## config.mk

```make
export PLATFORM = ihp-sg13g2
export DESIGN_NAME = rom_fetch_ctrl
export DESIGN_NICKNAME = d
export VERILOG_FILES = /design/src/rtl/rom_fetch_ctrl.sv
export SDC_FILE = /design/constraint.sdc
export NUM_CORES = 1
export LEC_CHECK = 0
export ABC_AREA = 0
export BUFFER_PORTS_ARGS = -buffer_cell sg13g2_buf_2
export CAP_MARGIN = 10
export CORE_ASPECT_RATIO = 1.4
export CORE_MARGIN = 20
export CORE_UTILIZATION = 25
export DETAILED_ROUTE_END_ITERATION = 10
export SYNTH_ARGS = -nofsm -noshare
export SYNTH_HDL_FRONTEND = slang
export SYNTH_SLANG_ARGS = --single-unit
```

## constraint.sdc

```tcl
create_clock -name i_clk -period 1.2 [get_ports i_clk]
set_input_delay 0.24 -clock i_clk [delete_from_list [all_inputs] [get_ports i_clk]]
set_output_delay 0.24 -clock i_clk [all_outputs]
set_load 0.01 [all_outputs]
```

## src/rtl/rom_fetch_ctrl.sv

```systemverilog
// Instruction fetch sequencer for a synchronous ROM: fetch, capture, hold for the consumer.
// Optional halt-opcode detection is enabled by defining ROM_FETCH_HALT_DETECT_EN.
module rom_fetch_ctrl #(
    parameter int unsigned ADDR_W = 4,
    parameter int unsigned DATA_W = 8
) (
    input  logic              i_clk,
    input  logic              i_rst_n,
    input  logic              i_run,
    input  logic              i_jump,
    input  logic [ADDR_W-1:0] i_jump_addr,
    input  logic              i_instr_ready,
    output logic [DATA_W-1:0] o_instr,
    output logic              o_instr_valid,
    output logic [ADDR_W-1:0] o_pc,
    output logic              o_halted,
    output logic              o_rom_enable,
    output logic [ADDR_W-1:0] o_rom_addr,
    input  logic [DATA_W-1:0] i_rom_instr
);

    localparam int unsigned OPC_W = 4;

    typedef enum logic [2:0] {
        ST_IDLE    = 3'd0,
        ST_FETCH   = 3'd1,
        ST_CAPTURE = 3'd2,
        ST_HOLD    = 3'd3,
        ST_HALT    = 3'd4
    } state_t;

    state_t            state_q, state_d;
    logic [ADDR_W-1:0] pc_q, pc_d;
    logic [ADDR_W-1:0] rom_addr_q, rom_addr_d;
    logic [DATA_W-1:0] instr_q, instr_d;
    logic              valid_q, valid_d;
    logic              rom_en_q, rom_en_d;
    logic              is_halt_c;

`ifdef ROM_FETCH_HALT_DETECT_EN
    logic              halted_q, halted_d;

    assign is_halt_c = (instr_q[DATA_W-1 -: OPC_W] == {OPC_W{1'b1}});
    assign o_halted  = halted_q;
`else
    assign is_halt_c = 1'b0;
    assign o_halted  = 1'b0;
`endif

    // Next-state and next-output decode
    always_comb begin
        state_d    = state_q;
        pc_d       = pc_q;
        rom_addr_d = rom_addr_q;
        instr_d    = instr_q;
        valid_d    = valid_q;
        rom_en_d   = 1'b0;
`ifdef ROM_FETCH_HALT_DETECT_EN
        halted_d   = halted_q;
`endif

        case (state_q)
            ST_IDLE: begin
                if (i_jump) begin
                    pc_d = i_jump_addr;
                end
                if (i_run) begin
                    state_d = ST_FETCH;
                end
            end

            ST_FETCH: begin
                state_d = ST_CAPTURE;
            end

            ST_CAPTURE: begin
                instr_d = i_rom_instr;
                valid_d = 1'b1;
                pc_d    = pc_q + ADDR_W'(1);
                state_d = ST_HOLD;
            end

            ST_HOLD: begin
                if (i_instr_ready) begin
                    valid_d = 1'b0;
                    // A jump on the handshake overrides halt detection
                    if (i_jump) begin
                        pc_d    = i_jump_addr;
                        state_d = i_run ? ST_FETCH : ST_IDLE;
                    end else if (is_halt_c) begin
                        state_d = ST_HALT;
`ifdef ROM_FETCH_HALT_DETECT_EN
                        halted_d = 1'b1;
`endif
                    end else begin
                        state_d = i_run ? ST_FETCH : ST_IDLE;
                    end
                end
            end

            ST_HALT: begin
                if (i_jump) begin
                    pc_d    = i_jump_addr;
                    state_d = ST_IDLE;
`ifdef ROM_FETCH_HALT_DETECT_EN
                    halted_d = 1'b0;
`endif
                end
            end

            default: begin
                state_d = ST_IDLE;
            end
        endcase

        // ROM strobe is registered, so it is raised on entry into FETCH
        if (state_d == ST_FETCH) begin
            rom_en_d   = 1'b1;
            rom_addr_d = pc_d;
        end
    end

    // State and registered outputs
    always_ff @(posedge i_clk or negedge i_rst_n) begin
        if (!i_rst_n) begin
            state_q    <= ST_IDLE;
            pc_q       <= '0;
            rom_addr_q <= '0;
            instr_q    <= '0;
            valid_q    <= 1'b0;
            rom_en_q   <= 1'b0;
`ifdef ROM_FETCH_HALT_DETECT_EN
            halted_q   <= 1'b0;
`endif
        end else begin
            state_q    <= state_d;
            pc_q       <= pc_d;
            rom_addr_q <= rom_addr_d;
            instr_q    <= instr_d;
            valid_q    <= valid_d;
            rom_en_q   <= rom_en_d;
`ifdef ROM_FETCH_HALT_DETECT_EN
            halted_q   <= halted_d;
`endif
        end
    end

    assign o_pc          = pc_q;
    assign o_rom_addr    = rom_addr_q;
    assign o_rom_enable  = rom_en_q;
    assign o_instr       = instr_q;
    assign o_instr_valid = valid_q;

endmodule
```

==> results_dict.tcl <==
set metrics [dict create \
    placed_cell_area_um2 2054 \
    crit_start "state_q[1]" \
    power.leakage_nw 289.1 \
    final_cell_mix "buf_2 (35), dfrbpq_1 (21), o21ai_1 (9), mux2_1 (9), nor2_1 (8)" \
    gp_congestion 0.5433 \
    cts_tree "done" \
    wl_metal2_mm 1.826 \
    worstPathArrival_ns 1.11 \
    vias 794 \
    critPathMaxFanout 8 \
    multi_input_area_um2 649.6 \
    clock.fmax_mhz 968.9 \
    netlist.top_cell.by_area "dfrbpq_1" \
    synth-compound-area-share 0.1162 \
    initial_core_util 0.2638 \
    rrSetupSlack_ns 0.17 \
    chipWidth_um 110.7 \
    grt-ovfl-total 0 \
    clk_latency_ns 0.19 \
    cts_made_buffers 5 \
    final_nets 150 \
    synth_nets 107 \
    first_iter_violations 39 \
    antenna_found_initial 0 \
    grt_pass1_wl_mm 5.515 \
    postRouteAntennaNets 0 \
    io_buffers 34 \
    ys.warnings.count 1 \
    ctsHoldBuffers 0 \
    num_tap_cells 0 \
    setup_viol 0 \
    dp.final_hpwl_mm 3.005 \
    drv_fanout 0 \
    ir_drop_uv 2406 \
    yosys_register_bits 21 \
    wl_mm 3.670 \
    cap_violations 0 \
    htree_levels 2 \
    root_buffer "buf_4" \
    muxShareOfSynthArea 0.09347 \
    drc 0 \
    hold_viol_final 0 \
    ctsResizeCount 0 \
    crit_type "reg -> reg" \
    fin_skew_ns 0.002089 \
    antennaDiodeCount 0 \
    r2r_start "state_q[1]" \
    fin_cells 134 \
    wire_per_inst_um 27.39 \
    highest_layer "Metal4" \
    clock_sinks 21 \
    avgSynthCellArea_um2 19.41 \
    fp.dieH_um 138.9 \
    final_core_util 0.3236 \
    numPlacedInstances 126 \
    finalInstanceArea_um2 2143 \
    relSlewSlack 0.9135 \
    post-route-period-util 0.8600 \
    synth.distinct_cells 27 \
    tns_ns 0 \
    syn_inst 90 \
    ys_seq_area_frac 0.5888 \
    avgViaCountPerCell 5.925 \
    synth_comb_area_leader "simple AND/OR/NAND/NOR gates" \
    final_common_cell "buf_2" \
    min_from "i_jump" \
    first_pass_iters 3 \
    grt_setup_unrepaired "false" \
    synth.cell_area_um2 1747 \
    grt_usage 0.03393 \
    hp-class "in -> reg" \
    fp.dieArea_um2 15370 \
    cts.path.max_buffers 2 \
    io_pins 36 \
    synth_top_area_frac 0.5888 \
    startpoint_type "register" \
    grt_max_degree 9 \
    status "finished clean" \
    worst_setup_path_end_kind "register" \
    power_density_nw_per_um2 1269 \
    grt_pass1_vias 835 \
    drive_gt1_frac 0.3358 \
    area_growth_pct 22.64 \
    tightest_slew_ns 0.2168 \
    dr_wl_metal3_mm 1.816 \
    fillers 444 \
    worstPathRequired_ns 1.28 \
    synthTopCellsByArea "dfrbpq_1 (59%), mux2_1 (9.3%), o21ai_1 (4.7%)" \
    dr_wl_metal4_um 27 \
    rows 25 \
    min_period_ns 1.032 \
    path_clk_slew_ns 0.04 \
    yosys.area_share.simple 0.1620 \
    slew_violations 0 \
    regArea_um2 1029 \
    core_area_um2 6623 \
    synth-xor-area-share 0 \
    postCtsSetupBuffers 0 \
]
==> metrics by stage <==
step | total power, mW | hold WS (ns) | setup WS (ns)
after global routing | 2.864 | 0.2311 | 0.09102
after detailed placement | 2.418 | 0.2791 | 0.1061
after global placement | 2.402 | 0.2847 | 0.1523
after CTS | 2.746 | 0.2298 | 0.1664
final | 2.719 | 0.2353 | 0.1679
after floorplan | 2.046 | 0.2656 | 0.2750
==> state kept, by name, indices dropped and copies added (netlist names) <==
signal,count
o_instr,8
o_instr_valid,1
o_pc,4
o_rom_addr,4
o_rom_enable,1
state_q,3
==> power by group <==
part           switching (mW)  total [mW]  internal, mW
clock network           0.160       0.321         0.161
registers               0.155        1.54          1.39
logic                   0.421       0.854         0.433
==> kinds of logic after synthesis <==
| group | after synthesis |
|---|---|
| multiplexers | 9 |
| AO/OA/AOI/OAI | 21 |
| buffers and inverters | 7 |
| flip-flops | 21 |
| other | 1 |
| AND/OR/NAND/NOR | 31 |
==> synth_stat cells <==
| cell type | number |
|---|---|
| and2_1 | 1 |
| and3_1 | 1 |
| tielo | 1 |
| dfrbpq_1 | 21 |
| buf_2 | 1 |
| nand3b_1 | 1 |
| nand4_1 | 1 |
| mux2_1 | 9 |
| a21o_1 | 1 |
| or2_1 | 1 |
| nor2_1 | 8 |
| buf_1 | 1 |
| nor2b_2 | 1 |
| nor3_1 | 2 |
| a22oi_1 | 5 |
| o21ai_1 | 9 |
| nand3_1 | 4 |
| nor2_2 | 1 |
| nand2b_2 | 1 |
| inv_1 | 4 |
| nand2_1 | 4 |
| a21oi_1 | 6 |
| buf_8 | 1 |
| nand2b_1 | 2 |
| and2_2 | 1 |
| nand2_2 | 1 |
| nor2b_1 | 1 |
==> final cells by class <==
| type | count | share of cell area |
|---|---|---|
| Tie cell | 1 | 0.003387 |
| Multi-Input combinational cell | 61 | 0.3031 |
| Clock inverter | 3 | 0.007621 |
| Clock buffer | 5 | 0.03387 |
| Inverter | 4 | 0.01016 |
| Sequential cell | 21 | 0.4801 |
| Timing Repair Buffer | 39 | 0.1617 |
==> layer usage <==
| metal | track usage | vias up |
|---|---|---|
| Metal1 | - | 417 |
| Metal2 | 0.08243 | 369 |
| Metal3 | 0.05637 | 8 |
| Metal4 | 0 | 0 |
| Metal5 | 0 | - |
==> critical path, cell delays in order, from the launching register on <==
cell and delay, ns:
dfrbpq_1 0.25, inv_1 0.09, o21ai_1 0.13, and3_1 0.25
mux2_1 0.19
==> worst paths after layout <==
path / endpoint / cells after the start
setup reg to reg: o_rom_addr[1] / 4
setup / recovery: o_rom_addr[1] / 4
min in group asynchronous: o_instr[2] / 1
hold reg to reg: state_q[1] / 1
hold / removal: state_q[2] / 2
max in group asynchronous: o_instr[6] / 2
Note: power is estimated with default switching activity, not from simulation.
